--- src/rtl/burst_pkg.sv ---
// Shared constants for the on-off keyed pulse-burst link.
// The generator and the receive-side detector take their timing from here,
// so both ends of the link agree on one set of numbers.
package burst_pkg;

   // Nominal burst timing, in clk cycles.
   localparam int unsigned HIGH_CYC     = 330;   // pulse high time
   localparam int unsigned PERIOD_CYC   = 1316;  // rise-to-rise period
   localparam int unsigned TOL          = 16;    // +/- on high time and period
   localparam int unsigned BURST_PULSES = 21;    // pulses per burst
   localparam int unsigned GAP_PERIODS  = 63;    // silent periods after a burst
   localparam int unsigned GAP_TOL      = 64;    // +/- on the gap measurement
   // Must hold (GAP_PERIODS+1)*PERIOD_CYC+GAP_TOL = 84288.
   localparam int unsigned CNT_W        = 18;

   // Detector state encoding.
   localparam logic [1:0] ST_IDLE  = 2'd0;
   localparam logic [1:0] ST_BURST = 2'd1;
   localparam logic [1:0] ST_GAP   = 2'd2;

   // Error cause reported alongside frame_err.
   localparam logic [1:0] ERR_HIGH   = 2'd0;
   localparam logic [1:0] ERR_PERIOD = 2'd1;
   localparam logic [1:0] ERR_COUNT  = 2'd2;
   localparam logic [1:0] ERR_GAP    = 2'd3;

   // Inclusive tolerance window |x - nom| <= tol, written without subtraction
   // so unsigned operands can never underflow.
   function automatic logic in_window(input logic [31:0] x,
                                      input logic [31:0] nom,
                                      input logic [31:0] tol);
      return ((x + tol) >= nom) && (x <= (nom + tol));
   endfunction

endpackage

--- src/rtl/sync_edge_det.sv ---
// Pad-input front end: two-flop synchronizer, a registered previous sample,
// and registered one-cycle rise/fall strobes. Strobes appear a fixed three
// clocks after the pad edge; downstream timing is measured strobe-to-strobe,
// so this latency cancels out.
module sync_edge_det (
   input  logic clk,
   input  logic rst,
   input  logic async_i,
   output logic rise_o,
   output logic fall_o
);

   logic sync1_q;
   logic sync2_q;
   logic prev_q;
   logic rise_q;
   logic fall_q;

   // Synchronize the asynchronous line and register edge strobes.
   always_ff @(posedge clk) begin
      if (rst) begin
         sync1_q <= 1'b0;
         sync2_q <= 1'b0;
         prev_q  <= 1'b0;
         rise_q  <= 1'b0;
         fall_q  <= 1'b0;
      end else begin
         sync1_q <= async_i;
         sync2_q <= sync1_q;
         prev_q  <= sync2_q;
         rise_q  <= sync2_q & ~prev_q;
         fall_q  <= ~sync2_q & prev_q;
      end
   end

   assign rise_o = rise_q;
   assign fall_o = fall_q;

endmodule

--- src/rtl/burst_rx_detector.sv ---
// Receive-side checker for the pulse-burst pattern. Measures every pulse
// high time, every rise-to-rise period and the inter-burst gap in clk
// cycles, counts pulses per burst and reports one registered frame_ok or
// frame_err pulse per decision. locked tells the link controller that at
// least one complete frame has been seen since the last violation.
module burst_rx_detector
   import burst_pkg::*;
#(
   parameter int unsigned HIGH_CYC     = burst_pkg::HIGH_CYC,
   parameter int unsigned PERIOD_CYC   = burst_pkg::PERIOD_CYC,
   parameter int unsigned TOL          = burst_pkg::TOL,
   parameter int unsigned BURST_PULSES = burst_pkg::BURST_PULSES,
   parameter int unsigned GAP_PERIODS  = burst_pkg::GAP_PERIODS,
   parameter int unsigned GAP_TOL      = burst_pkg::GAP_TOL,
   parameter int unsigned CNT_W        = burst_pkg::CNT_W
) (
   input  logic       clk,
   input  logic       rst,
   input  logic       line_in,
   output logic       frame_ok,
   output logic       frame_err,
   output logic [1:0] err_code,
   output logic       locked,
   output logic [4:0] pulse_count
);

   // Silence longer than this after a rise means the burst has ended.
   localparam logic [31:0] BURST_END = 32'(PERIOD_CYC + TOL + 1);
   // Gap is measured from the last burst rise to the next frame's first rise.
   localparam logic [31:0] GAP_NOM   = 32'((GAP_PERIODS + 1) * PERIOD_CYC);
   localparam logic [31:0] GAP_MAX   = 32'((GAP_PERIODS + 1) * PERIOD_CYC + GAP_TOL);
   localparam logic [4:0]  PC_MAX    = 5'd31;

   logic             rise_s;
   logic             fall_s;

   logic [1:0]       state_q,       state_d;
   logic [CNT_W-1:0] elapsed_q,     elapsed_d;
   logic [CNT_W-1:0] high_len_q,    high_len_d;
   logic [4:0]       pulse_count_q, pulse_count_d;
   logic             frame_ok_q,    frame_ok_d;
   logic             frame_err_q,   frame_err_d;
   logic [1:0]       err_code_q,    err_code_d;
   logic             locked_q,      locked_d;

   logic [31:0]      elapsed_ext_s;
   logic             high_ok_s;
   logic             period_ok_s;
   logic             gap_ok_s;
   logic             burst_full_s;
   logic             err_hit_s;
   logic [1:0]       err_sel_s;

   sync_edge_det u_sync (
      .clk     (clk),
      .rst     (rst),
      .async_i (line_in),
      .rise_o  (rise_s),
      .fall_o  (fall_s)
   );

   // Window checks on the current elapsed count, taken before any clear.
   always_comb begin
      elapsed_ext_s = 32'(elapsed_q);
      high_ok_s     = in_window(elapsed_ext_s, 32'(HIGH_CYC), 32'(TOL));
      period_ok_s   = in_window(elapsed_ext_s, 32'(PERIOD_CYC), 32'(TOL));
      gap_ok_s      = in_window(elapsed_ext_s, GAP_NOM, 32'(GAP_TOL));
      burst_full_s  = (32'(pulse_count_q) == 32'(BURST_PULSES));
   end

   // Counters, frame state machine and error arbitration.
   always_comb begin
      state_d       = state_q;
      high_len_d    = high_len_q;
      pulse_count_d = pulse_count_q;
      frame_ok_d    = 1'b0;
      frame_err_d   = 1'b0;
      err_code_d    = err_code_q;
      locked_d      = locked_q;
      err_hit_s     = 1'b0;
      err_sel_s     = ERR_HIGH;

      // elapsed restarts at 1 on every rise and saturates rather than wrapping.
      if (rise_s) begin
         elapsed_d = CNT_W'(1'b1);
      end else if (elapsed_q != {CNT_W{1'b1}}) begin
         elapsed_d = elapsed_q + CNT_W'(1'b1);
      end else begin
         elapsed_d = elapsed_q;
      end

      if (fall_s) begin
         high_len_d = elapsed_q;
      end else begin
         high_len_d = high_len_q;
      end

      case (state_q)
         ST_IDLE: begin
            if (rise_s) begin
               state_d       = ST_BURST;
               pulse_count_d = 5'd1;
            end else begin
               state_d = ST_IDLE;
            end
         end

         ST_BURST: begin
            if (rise_s) begin
               if (!period_ok_s) begin
                  err_hit_s = 1'b1;
                  err_sel_s = ERR_PERIOD;
               end else if (burst_full_s) begin
                  // One pulse too many: the period check could not end the burst.
                  err_hit_s = 1'b1;
                  err_sel_s = ERR_COUNT;
               end else if (pulse_count_q != PC_MAX) begin
                  pulse_count_d = pulse_count_q + 5'd1;
               end else begin
                  pulse_count_d = pulse_count_q;
               end
            end else if (fall_s) begin
               if (!high_ok_s) begin
                  err_hit_s = 1'b1;
                  err_sel_s = ERR_HIGH;
               end else begin
                  err_hit_s = 1'b0;
               end
            end else if (elapsed_ext_s == BURST_END) begin
               if (burst_full_s) begin
                  state_d = ST_GAP;
               end else begin
                  err_hit_s = 1'b1;
                  err_sel_s = ERR_COUNT;
               end
            end else begin
               state_d = ST_BURST;
            end
         end

         ST_GAP: begin
            if (rise_s) begin
               if (gap_ok_s) begin
                  // This rise is also the first pulse of the next frame.
                  frame_ok_d    = 1'b1;
                  locked_d      = 1'b1;
                  state_d       = ST_BURST;
                  pulse_count_d = 5'd1;
               end else begin
                  err_hit_s = 1'b1;
                  err_sel_s = ERR_GAP;
               end
            end else if (elapsed_ext_s > GAP_MAX) begin
               // Line has gone dead; the error path returns to IDLE.
               err_hit_s = 1'b1;
               err_sel_s = ERR_GAP;
            end else begin
               state_d = ST_GAP;
            end
         end

         default: begin
            state_d       = ST_IDLE;
            pulse_count_d = 5'd0;
         end
      endcase

      // A violation on a rise resynchronizes on that edge; otherwise wait in IDLE.
      if (err_hit_s) begin
         frame_ok_d  = 1'b0;
         frame_err_d = 1'b1;
         err_code_d  = err_sel_s;
         locked_d    = 1'b0;
         if (rise_s) begin
            state_d       = ST_BURST;
            pulse_count_d = 5'd1;
         end else begin
            state_d       = ST_IDLE;
            pulse_count_d = 5'd0;
         end
      end else begin
         frame_err_d = 1'b0;
      end
   end

   // State and registered outputs.
   always_ff @(posedge clk) begin
      if (rst) begin
         state_q       <= ST_IDLE;
         elapsed_q     <= {CNT_W{1'b0}};
         high_len_q    <= {CNT_W{1'b0}};
         pulse_count_q <= 5'd0;
         frame_ok_q    <= 1'b0;
         frame_err_q   <= 1'b0;
         err_code_q    <= 2'd0;
         locked_q      <= 1'b0;
      end else begin
         state_q       <= state_d;
         elapsed_q     <= elapsed_d;
         high_len_q    <= high_len_d;
         pulse_count_q <= pulse_count_d;
         frame_ok_q    <= frame_ok_d;
         frame_err_q   <= frame_err_d;
         err_code_q    <= err_code_d;
         locked_q      <= locked_d;
      end
   end

   assign frame_ok    = frame_ok_q;
   assign frame_err   = frame_err_q;
   assign err_code    = err_code_q;
   assign locked      = locked_q;
   assign pulse_count = pulse_count_q;

endmodule

--- config.mk ---
export PLATFORM = ihp-sg13g2
export DESIGN_NAME = burst_rx_detector
export DESIGN_NICKNAME = d
export VERILOG_FILES = /design/src/rtl/burst_pkg.sv /design/src/rtl/sync_edge_det.sv /design/src/rtl/burst_rx_detector.sv
export SDC_FILE = /design/constraint.sdc
export NUM_CORES = 1
export LEC_CHECK = 0
export ABC_AREA = 1
export BUFFER_PORTS_ARGS = -buffer_cell sg13g2_buf_2
export CORE_UTILIZATION = 35
export DETAILED_ROUTE_END_ITERATION = 7
export GPL_TIMING_DRIVEN = 0
export PLACE_DENSITY_LB_ADDON = 0.1
export SLEW_MARGIN = 30
export SYNTH_ARGS = -nofsm -noshare
export SYNTH_HDL_FRONTEND = slang
export SYNTH_HIERARCHICAL = 1
export SYNTH_SLANG_ARGS = --single-unit
--- constraint.sdc ---
create_clock -name clk -period 2 [get_ports clk]
set_clock_uncertainty 0.1 [all_clocks]
set_input_delay 0.4 -clock clk [delete_from_list [all_inputs] [get_ports clk]]
set_output_delay 0.4 -clock clk [all_outputs]
set_load 0.03 [all_outputs]
# --- Word level (Yosys, flattened, before mapping) ---
# Cells that the tools add are included.
# Widths: inputs -> output; s select.
op_classes:
  addsub: 4
  n_mul: 0
  div_mod_pow: 0
  n_lt_le_gt_ge: 7
  n_eq_ne: 18
  shift: 0
  muxes: 45
  n_bitwise: 6
  n_reduce_logical: 11
op_table:
  columns: ["operator", "n"]
  rows:
  - ["$mux 5", 8]
  - ["$mux 2", 17]
  - ["$ge 32x9->1 const B", 1]
  - ["$add 18x5->19 const B", 1]
  - ["$add 18x7->19 const B", 1]
  - ["$ge 19x11->1 const B", 1]
  - ["$ge 19x17->1 const B", 1]
  - ["$add 18x1->18 const B", 1]
  - ["$eq 18x11->1 const B", 1]
  - ["$gt 18x17->1 const B", 1]
  - ["$le 18x11->1 const B", 1]
  - ["$le 18x17->1 const B", 1]
  - ["$le 18x9->1 const B", 1]
  - ["$ne 18x18->1 const B", 1]
  - ["$ne 3x3->1 const B", 6]
  - ["$mux 1", 16]
  - ["$pmux 5 s3", 1]
  - ["$ne 3x2->1 const B", 3]
  - ["$ne 4x4->1 const B", 2]
  - ["$reduce_and 7->1", 1]
  - ["$pmux 2 s3", 1]
  - ["$add 5x1->5 const B", 1]
  - ["$eq 5x5->1 const B", 1]
  - ["$ne 5x5->1 const B", 1]
  - ["14 further kinds", 21]
word_totals:
  reg_bits: 35
  latch_bits: 0
  ramBits: 0
  romBits: 0
  input_bits: 3
  memories: 0

# --- Logic depth before layout (Yosys ltp) ---
# Gate-level depths: netlist (run 1).
depth:
  ltp_word: 9
  ltp_mapped: 15

# --- Modules after synthesis ---
# The synthesis (run 1) kept the hierarchy.
modules_own_cells:
  columns: ["module", "instances", "cells_per_inst", "area_each_um2", "seq_area_each_um2"]
  rows:
  - ["burst_rx_detector", 1, 278, 3590.7, 1469.7]
  - ["sync_edge_det", 1, 13, 328.4, 244.9]

# --- Worst setup path after synthesis (run 1) ---
# Ideal clock, no wire load.
synth_path:
  path_kind: "reg-to-reg"
  start: "register pulse_count_q[4], in the netlist pulse_count[4]"
  end: "register pulse_count_q[1], in the netlist pulse_count[1]"
  arrival_time_ns: 1.220
  t_required_ns: 1.779
  path_slack_ns: 0.560
  stages_incl_launch_ff: 10
  path_buffers: 0
  period_less_slack_ns: 1.440
  cell_sequence: "dfrbpq_1 -> nand3_1 -> nor3_2 -> nor3_1 -> nand2_2 -> nor2b_1 -> nand4_1 -> nor3_1 -> nor2_1 -> nor2b_1"
synth_between:
  elab_chain_cells: 8
  word_cells_on_any_way: 18
  classes_between: "9 x eq/ne; 8 x mux; 1 x reduce/logical"
synth_rtl:
  columns: ["element", "line_no", "rtl"]
  rows:
  - ["start, declared", "burst_rx_detector.sv:40", "logic [4:0] pulse_count_q, pulse_count_d;"]
  - ["start signal, assigned", "burst_rx_detector.sv:201", "pulse_count_q <= pulse_count_d;"]
  - ["$eq 5x5->1", "burst_rx_detector.sv:68", "burst_full_s = (32'(pulse_count_q) == 32'(BURST_PULSES));"]
  - ["$mux 1", "burst_rx_detector.sv:130", "if (burst_full_s) begin"]
  - ["$mux 1", "burst_rx_detector.sv:129", "end else if (elapsed_ext_s == BURST_END) begin"]
  - ["$mux 1", "burst_rx_detector.sv:122", "end else if (fall_s) begin"]
  - ["$mux 1", "burst_rx_detector.sv:109", "if (rise_s) begin"]
  - ["$pmux 1 s2", "burst_rx_detector.sv:98", "case (state_q)"]
  - ["$ne 3x2->1 (no line) or $ne 3x3->1 (tied branches)", null, null]
  - ["$reduce_and 7->1 (no line)", null, null]
# Several ways; a longest one is shown, not always the timed one.
# A chain may end at the register's enable or synchronous reset.

# --- Worst setup path after layout (run 1) ---
layout_path:
  start: "register elapsed_q[6]"
  end: "register elapsed_q[16]"
layout_between:
  elab_chain_cells: 1
  word_cells_on_any_way: 2
  classes_between: "1 x add/sub; 1 x eq/ne"
layout_rtl:
  columns: ["element", "line_no", "rtl"]
  rows:
  - ["start, declared", "burst_rx_detector.sv:38", "logic [CNT_W-1:0] elapsed_q, elapsed_d;"]
  - ["start signal, assigned", "burst_rx_detector.sv:190", "elapsed_q <= {CNT_W{1'b0}};"]
  - ["start signal, assigned", "burst_rx_detector.sv:199", "elapsed_q <= elapsed_d;"]
  - ["$add 18x1->18 or $ne 18x18->1 (tied branches)", "burst_rx_detector.sv:87, burst_rx_detector.sv:86", null]
# Several ways; a longest one is shown, not always the timed one.

==> results of run 1 <==
-- registers in the layout (all words and copies together) (netlist names) --
signal,cells
frame_err,1
frame_ok,1
locked,1
state_q,2
u_sync/fall_o,1
err_code,2
u_sync/prev_q,1
elapsed_q,18
u_sync/rise_o,1
u_sync/sync2_q,1
pulse_count,5
u_sync/sync1_q,1
-- power groups by stage --
stage / Sequential [mW] / Clock [mW] / Combinational [mW]
final: 0.967 / 0.340 / 0.0577
after floorplan: 0.980 / 0 / 0.0380
after global placement: 0.978 / 0 / 0.0562
after CTS: 0.966 / 0.360 / 0.0580
after global routing: 0.966 / 0.396 / 0.0659
after detailed placement: 0.978 / 0 / 0.0578
-- stage by stage --
stage	std cells	cell area [um^2]	hold slack [ns]	utilization
final	353	4447	0.1612	0.4145
after floorplan	324	4159	0.1432	-
after global routing	353	4447	0.1738	0.4145
after detailed placement	339	4289	0.1513	0.3998
after CTS	353	4447	0.1644	0.4145
after global placement	336	4267	0.1494	0.3978
-- worst paths after layout --
check                               startpoint  cells past startpoint              to
worst min-delay path            u_sync/sync1_q                      1  u_sync/sync2_q
worst min register to register  u_sync/sync1_q                      1  u_sync/sync2_q
worst max-delay path              elapsed_q[6]                     13   elapsed_q[16]
worst max register to register    elapsed_q[6]                     13   elapsed_q[16]
-- cells in the mapped netlist --
| cell type | count | area share |
|---|---|---|
| nor2b_1 | 10 | 0.023 |
| xnor2_1 | 2 | 0.0074 |
| buf_4 | 1 | 0.0037 |
| nand3b_1 | 2 | 0.0065 |
| and2_1 | 2 | 0.0046 |
| nand2_2 | 8 | 0.022 |
| nand3_1 | 21 | 0.049 |
| nor3_2 | 4 | 0.017 |
| tiehi | 2 | 0.0037 |
| nor4_2 | 1 | 0.0056 |
| buf_1 | 1 | 0.0019 |
| nand2b_1 | 2 | 0.0046 |
| nor2_1 | 54 | 0.10 |
| nor3_1 | 29 | 0.067 |
| inv_2 | 6 | 0.011 |
| o21ai_1 | 7 | 0.016 |
| inv_1 | 23 | 0.032 |
| inv_8 | 3 | 0.014 |
| inv_4 | 2 | 0.0056 |
| nand2b_2 | 2 | 0.0074 |
| nor2_2 | 7 | 0.019 |
| a22oi_1 | 1 | 0.0028 |
| dfrbpq_1 | 35 | 0.44 |
| xor2_1 | 1 | 0.0037 |
| nand4_1 | 4 | 0.011 |
| a21oi_1 | 15 | 0.035 |
| nor4_1 | 1 | 0.0028 |
| nand2_1 | 43 | 0.080 |
| nor2b_2 | 1 | 0.0032 |
| and3_1 | 1 | 0.0032 |
-- per-layer routing --
layer   GRT usage  vias to the layer above  wire (um)
Metal1          -                     1059          -
Metal2     0.1186                      787       3265
Metal3    0.08665                       22       3188
Metal4          0                        0         97
Metal5          0                        -          0
-- cell families after synthesis --
group / count (synthesis)
xor gates and xnor gates: 3
buffers and inverters: 36
and+or+nand+nor: 192
AOI/OAI and AO/OA: 23
other: 2
DFF: 35
-- critical path: cells and delay by family, from the launching register on --
family | cells | cell delay, ns
buffers and inverters | 2 | 0.20
flip-flops | 1 | 0.26
AND/OR/NAND/NOR | 11 | 1.05
-- layout make-up --
class,count,area [um^2],share of cell area
Multi-Input combinational cell,218,1923,0.4325
Sequential cell,35,1715,0.3856
Tie cell,35,254.0,0.05712
Inverter,34,244.9,0.05508
Clock buffer,9,130.6,0.02938
Timing Repair Buffer,15,130.6,0.02938
Clock inverter,5,27.22,0.006120
Buffer,2,21.77,0.004896
==> results.yml, run 1 <==
sta:
  setup_violations: 0
  fin_crit_ns: 1.754
  drv_fanout: 0
  max-slew-margin-rel: 0.8563
  finalHoldViolations: 0
  setup_ws_ns: 0.2463
  tns_ns: 0
  slew_viol_final: 0
  finalCritPeriodShare: 0.8768
  worst_slew_pin_slew_ns: 0.3603
  fmax_ghz: 0.5702
  rsz0062_at_grt: "no"
detailed_routing:
  drtIter0Drc: 85
  post_drt_wl_per_cell_um: 18.56
  via_count: 1868
  drc_errors: 0
  drtPass1Iterations: 4
  routed_wl_mm: 6.551
  antenna_left: 0
  viasPerCell: 5.292
grt:
  grt_pass1_wl_mm: 11.17
  grt_pass1_vias: 1962
  grt_max_degree: 9
  grt_antenna_before_repair: 0
  grt-ovfl-total: 0
  grt_usage: 0.05046
pwr:
  p_clk_frac: 0.249
  p_int_mw: 1.150
  irDropWorstVdd_v: 0.004195
  p_sw_mw: 0.2140
  cellLeakagePower_nw: 399.7
  power_density_nw_per_um2: 306.9
  switching_share: 0.1568
  p_total_mw: 1.365
  power_frac_seq: 0.709
  power_frac_comb: 0.042
clock_network:
  cts_setup_buffers: 0
  holdBufCountCts: 0
  cts_buffers: 9
  cts_tree: "done"
  path_clk_slew_ns: 0.04
  clock-sinks: 35
  clk_latency_ns: 0.23
  root_buffer: "buf_4"
  htree_levels: 3
  cts_buffer_depth: 2
  cts-resized-gates: 0
layout:
  drive_above_1_share: 0.1586
  diodes: 0
  filler_cell_count: 712
  final_common_cell: "nor2_1"
  syn_to_final_growth_pct: 13.47
  layout_common_cells: "54 x nor2_1, 43 x nand2_1, 35 x dfrbpq_1, 35 x tiehi, 29 x nor3_1"
  fin_nets: 353
worst_setup_path:
  end_kind: "flip-flop"
  cp_slowest_stage_delay_ns: 0.26
  cp_max_fo: 7
  cp-start-kind: "flip-flop"
  crit_path_frequent_cell: "nand2_1"
  critPathKind: "reg2reg"
  cp_slowest_cell: "dfrbpq_1"
  rrSetupSlack_ns: 0.25
  required_ns: 2.00
  crit_chain: "nand2_1 > inv_1 > nand2_1 > nor2_1 > nand2_1 > nor3_1 > nand2_1 > nand2_1 > inv_1 > and3_1 > and2_1 > and2_1 > nor3_1"
  critPathArrivalTime_ns: 1.75
floorplanning:
  dieHeight_um: 140.8
  io_pins: 13
  die_x_um: 140.8
  num_rows: 27
  taps: 0
  core_area_um2: 10730
  initial_core_util: 0.3653
  dieArea_um2: 19830
synth:
  synth-simple-area-share: 0.4259
  synth-seq-cells: 35
  synth_comb_area_leader: "simple AND/OR/NAND/NOR gates"
  syn_inst: 291
  synth.avg_cell_area_um2: 13.47
  synthMuxAreaShare: 0
  ys_types: 30
  seq_area_frac_synth: 0.4375
  yosysWarnings: 4
  synth_compound_area_frac: 0.05369
  netlist_area_um2: 3919
  synth_xor_area_frac: 0.01111
worst_hold_path:
  hp-class: "reg2reg"
placed_design:
  portBuffers: 12
  gp_congestion: 0.4452
  dp_slack_ns: 0.1603
  dp_hpwl_mm: 5.175
job:
  maxCapViolCount: 0
status:
  outcome: "finished clean"
No activity file was read; power rests on OpenSTA's default activity.
==> inputs of run 2 (changes only) <==
ABC_AREA = default   (was 1)
CAP_MARGIN = 10   (was default)
==> results.yml, run 2 <==
clock_network:
  htree_levels: 3
  cts_tree: "done"
  cts_buffers: 9
  clock-sinks: 35
  clk_latency_ns: 0.23
  holdBufCountCts: 0
  path_clk_slew_ns: 0.04
  root_buffer: "buf_4"
  cts_buffer_depth: 2
synth:
  syn_inst: 263
  ys_types: 33
  synth_top_area_frac: 0.4375
  synth_top_area_cell: "dfrbpq_1"
  synth-seq-cells: 35
  netlist_area_um2: 3919
  synth_common_cells: "36 x nor2_1, 35 x dfrbpq_1, 16 x nand2_1"
  synth.avg_cell_area_um2: 14.90
  synthTopCellsByArea: "dfrbpq_1 44%, nor2_1 6.7%, a221oi_1 3.7%, xnor2_1 3.7%, a21oi_1 3.5%"
  synthFlopType: "dfrbpq_1"
  post-synth-top-count-cell: "nor2_1"
  yosysWarnings: 4
  seq_area_frac_synth: 0.4375
worst_setup_path:
  cp-start-kind: "flip-flop"
  rr_worst_depth: 10
  end_kind: "flip-flop"
  cp_slowest_cell: "nand4_1"
  rr_endpoint: "pulse_count[0]"
  required_ns: 1.99
  cp_slowest_stage_delay_ns: 0.21
  critPathKind: "reg2reg"
  reg2reg_from: "elapsed_q[2]"
  cp_max_fo: 8
  crit_buf_inv: 3
  critPathArrivalTime_ns: 1.80
  crit_chain: "buf_2 > buf_1 > or2_1 > nor4_1 > nand4_1 > buf_1 > a21oi_1 > o21ai_1 > or2_1 > a221oi_1"
  crit_start: "elapsed_q[2]"
  rrSetupSlack_ns: 0.19
  path_delay_family: "simple AND/OR/NAND/NOR gates"
status:
  outcome: "finished clean"
floorplanning:
  num_rows: 27
  io_pins: 13
  taps: 0
  initial_core_util: 0.3653
  dieArea_um2: 19830
  die_x_um: 140.8
  dieHeight_um: 140.8
  core_area_um2: 10730
layout:
  layout_common_cells: "36 x nor2_1, 35 x dfrbpq_1, 35 x tiehi, 19 x buf_2, 19 x inv_1"
  fin_area_um2: 4556
  final_common_cell: "nor2_1"
  finish.cell_count_without_fillers: 336
  fin_nets: 336
  final_util: 0.4247
  top_register: "elapsed_q"
  diodes: 0
  filler_cell_count: 703
  syn_to_final_growth_pct: 16.25
  drive_above_1_share: 0.1161
  largest_register_ffs: 18
pwr:
  power_frac_seq: 0.707
  p_int_mw: 1.146
  power_frac_comb: 0.037
  p_sw_mw: 0.2142
  power_density_nw_per_um2: 298.5
  p_total_mw: 1.360
  cellLeakagePower_nw: 393.0
  switching_share: 0.1575
  irDropWorstVdd_v: 0.002832
  p_clk_frac: 0.256
placed_design:
  gp_congestion: 0.4447
  dp_hpwl_mm: 5.283
  post-place-cells: 318
  dpl_cell_area_um2: 4340
  portBuffers: 12
sta:
  worst_slew_pin_slew_ns: 0.2779
  max-slew-margin-rel: 0.8891
  finalHoldViolations: 0
  fin_crit_ns: 1.811
  rsz0062_at_grt: "no"
  fmax_ghz: 0.5523
  finalCritPeriodShare: 0.9054
  drv_fanout: 0
  setup_violations: 0
  tns_ns: 0
  slew_viol_final: 0
detailed_routing:
  viasPerCell: 5.661
  routed_wl_mm: 7.025
  drtIter0Drc: 104
  drc_errors: 0
  post_drt_wl_per_cell_um: 20.91
  antenna_left: 0
  drtPass1Iterations: 4
  via_count: 1902
grt:
  grt-ovfl-total: 0
  grt_max_degree: 9
  grt_pass1_vias: 2040
  grt_antenna_before_repair: 0
  grt_usage: 0.05368
  grt_pass1_wl_mm: 12.14
worst_hold_path:
  min_to: "u_sync/fall_o"
  hp-class: "reg2reg"
  whs_path_depth: 1
  min_from: "u_sync/sync2_q"
job:
  maxCapViolCount: 0
[run 2: cell types whose count changed in the layout (fill, tap and decap cells not counted), moves of 7 or more]
| cell | before | now |
|---|---|---|
| a221oi_1 | 0 | 10 |
| buf_1 | 4 | 15 |
| buf_2 | 12 | 19 |
| inv_1 | 28 | 19 |
| nand2_1 | 43 | 16 |
| nand2_2 | 8 | 0 |
| nand3_1 | 21 | 12 |
| nor2_1 | 54 | 36 |
| nor3_1 | 29 | 8 |
| o21ai_1 | 7 | 14 |
| xnor2_1 | 2 | 10 |
[run 2: area by class of cell]
class | count | area, um^2 | area share
multi-input combinational | 202 | 2043 | 0.4484
sequential | 35 | 1715 | 0.3763
tie | 35 | 254.0 | 0.05575
timing repair buffer | 26 | 221.4 | 0.04859
clock buffer | 9 | 130.6 | 0.02867
buffer | 10 | 88.91 | 0.01951
inverter | 14 | 76.20 | 0.01673
clock inverter | 5 | 27.22 | 0.005974
[run 2: per-layer routing]
layer	GRT usage	part of all wire	vias up	wire [um]
Metal4	0	0.018	0	123
Metal3	0.08342	0.44	27	3065
Metal2	0.1377	0.55	824	3837
Metal5	0	0	-	0
Metal1	-	-	1051	-
[run 2: worst max-delay path by stage]
| stage | to | cells past startpoint | slack [ns] |
|---|---|---|---|
| floorplan | state_q[0] | 8 | 0.44 |
| global placement | state_q[0] | 8 | 0.20 |
| detailed placement | state_q[0] | 10 | 0.07 |
| CTS | state_q[0] | 10 | 0.05 |
| global route | pulse_count[3] | 10 | 0.002 |
| finish | pulse_count[0] | 10 | 0.19 |
[run 2: kinds of logic (layout without fill, tap and decap cells)]
group / Yosys count / after routing / share of synthesized area
AO/OA/AOI/OAI: 47 / 47 / 0.1282
flip-flops: 35 / 35 / 0.4375
XOR/XNOR: 16 / 16 / 0.05926
other: 2 / 35 / 0.003704
AND/OR/NAND/NOR: 139 / 139 / 0.3292
buffers and inverters: 24 / 64 / 0.04213
[run 2: timing repair]
item,in CTS,in global routing
resized for setup,0,3
endpoints found under the setup margin,0,11
setup buffers,0,4
[run 2: power groups by stage]
| stage | Clock, mW | Combinational [mW] | Sequential, mW |
|---|---|---|---|
| floorplan | 0 | 0.0347 | 0.973 |
| global placement | 0 | 0.0480 | 0.974 |
| detailed placement | 0 | 0.0501 | 0.973 |
| CTS | 0.367 | 0.0503 | 0.961 |
| global route | 0.400 | 0.0588 | 0.962 |
| finish | 0.348 | 0.0505 | 0.962 |
[run 2: through the flow]
step / worst slack [ns] / hold WS [ns]
4_1_cts: 0.05385 / 0.1612
5_1_grt: 0.002449 / 0.1698
3_3_place_gp: 0.1955 / 0.1429
6_report: 0.1893 / 0.1533
3_5_place_dp: 0.07131 / 0.1480
2_1_floorplan: 0.4404 / 0.1321
==> inputs of run 3 (changes only) <==
==> constraint.sdc (replaced) <==
create_clock -name clk -period 2 [get_ports clk]
set_clock_uncertainty 0.1 [all_clocks]
set_input_delay 0.1 -clock clk [delete_from_list [all_inputs] [get_ports clk]]
set_output_delay 0.1 -clock clk [all_outputs]
set_load 0.03 [all_outputs]
==> results.yml, run 3 (synthesis results as in run 2) <==
floorplanning:
  die_x_um: 140.8
  core_area_um2: 10730
  dieHeight_um: 140.8
  num_rows: 27
  dieArea_um2: 19830
  io_pins: 13
  initial_core_util: 0.3653
  taps: 0
layout:
  largest_register_ffs: 18
  final_common_cell: "nor2_1"
  syn_to_final_growth_pct: 16.67
  layout_common_cells: "36 x nor2_1, 35 x dfrbpq_1, 35 x tiehi, 19 x buf_2, 19 x inv_1"
  fin_area_um2: 4572
  diodes: 0
  fin_nets: 337
  drive_above_1_share: 0.1157
  top_register: "elapsed_q"
pwr:
  p_sw_mw: 0.2143
  p_clk_frac: 0.255
  power_frac_seq: 0.707
  cellLeakagePower_nw: 392.6
  p_int_mw: 1.147
  switching_share: 0.1574
  irDropWorstVdd_v: 0.002832
  power_frac_comb: 0.038
  power_density_nw_per_um2: 297.7
sta:
  tns_ns: 0
  setup_violations: 0
  worst_slew_pin_slew_ns: 0.2763
  slew_viol_final: 0
  finalHoldViolations: 0
  drv_fanout: 0
  max-slew-margin-rel: 0.8898
  finalCritPeriodShare: 0.9052
  fmax_ghz: 0.5523
  rsz0062_at_grt: "no"
  fin_crit_ns: 1.810
grt:
  grt_antenna_before_repair: 0
  grt_usage: 0.05373
  grt_max_degree: 9
  grt_pass1_vias: 2046
  grt_pass1_wl_mm: 12.15
  grt-ovfl-total: 0
worst_setup_path:
  crit_chain: "buf_2 > buf_1 > or2_1 > nor4_1 > nand4_1 > buf_1 > a21oi_1 > o21ai_1 > or2_1 > a221oi_1"
  cp_slowest_cell: "nand4_1"
  cp_max_fo: 8
  crit_buf_inv: 3
  cp_slowest_stage_delay_ns: 0.21
  required_ns: 1.99
  end_kind: "flip-flop"
  critPathKind: "reg2reg"
  cp-start-kind: "flip-flop"
  critPathArrivalTime_ns: 1.80
  path_delay_family: "simple AND/OR/NAND/NOR gates"
clock_network:
  root_buffer: "buf_4"
  htree_levels: 3
  clock-sinks: 35
  cts_buffer_depth: 2
  path_clk_slew_ns: 0.04
  cts_tree: "done"
  clk_latency_ns: 0.23
  cts_buffers: 9
detailed_routing:
  viasPerCell: 5.644
  post_drt_wl_per_cell_um: 20.88
  metal4WireLength_um: 121
  routed_wl_mm: 7.038
  antenna_left: 0
  via_count: 1902
  wl_metal2_mm: 3.852
  drtPass1Iterations: 4
  metal3_length_mm: 3.064
  drc_errors: 0
  drtIter0Drc: 103
placed_design:
  gp_congestion: 0.4447
  dpl_cell_area_um2: 4340
  dp_hpwl_mm: 5.283
  portBuffers: 12
job:
  maxCapViolCount: 0
worst_hold_path:
  hp-class: "in2reg"
status:
  outcome: "finished clean"
-- run 3: changes by cell type in the layout (fill, tap and decap cells not counted) --
cell and delta:
dlygate4sd3_1 +1
-- run 3: final timing paths --
kind,from,cells after the start,slack (ns),end
hold / removal,rst,3,0.03,frame_err
setup reg to reg,elapsed_q[2],10,0.19,pulse_count[0]
setup / recovery,elapsed_q[2],10,0.19,pulse_count[0]
hold reg to reg,u_sync/sync2_q,1,0.15,u_sync/fall_o
-- run 3: tightest hold or removal path, delay by kind of cell --
| family | cells | cell delay [ns] |
|---|---|---|
| buffers and inverters | 2 | 0.17 |
| and+or+nand+nor | 1 | 0.06 |
-- run 3: layout make-up --
type | instances | area [um^2]
plain buffers | 10 | 88.91
clock buffers | 9 | 130.6
clock inverters | 5 | 27.22
fillers | 701 | 6156
inverters | 14 | 76.20
multi-input cells | 202 | 2043
flip-flops and latches | 35 | 1715
tie cells | 35 | 254.0
repair buffers | 27 | 237.7
-- run 3: metrics by stage --
stage               utilization  hold slack [ns]  power, mW  worst slack (ns)  std cells
detailed placement       0.4045           0.1480      1.024           0.07131        318
CTS                      0.4208          0.01163      1.380           0.05385        333
global route             0.4262          0.01700      1.422          0.002449        337
finish                   0.4262          0.03142      1.361            0.1895        337
floorplan                     -          0.05272      1.008            0.4404        296
global placement         0.3978           0.1429      1.022            0.1955        308
-- run 3: metal layers --
layer	vias up	GRT usage	part of all wire
Metal5	-	0	0
Metal4	0	0	0.017
Metal3	27	0.08360	0.44
Metal2	822	0.1377	0.55
Metal1	1053	-	-
-- run 3: power groups by stage --
stage	Combinational (mW)	Clock, mW	Sequential, mW
2_1_floorplan	0.0347	0	0.973
3_3_place_gp	0.0480	0	0.974
3_5_place_dp	0.0501	0	0.973
4_1_cts	0.0515	0.367	0.961
5_1_grt	0.0600	0.400	0.962
6_report	0.0517	0.348	0.962
-- run 3: repair_timing --
action                     CTS  global route
setup buffers                0             4
hold buffers                 1             0
gates resized for setup      0             3
hold endpoints to repair     1             0
setup endpoints to repair    0            11
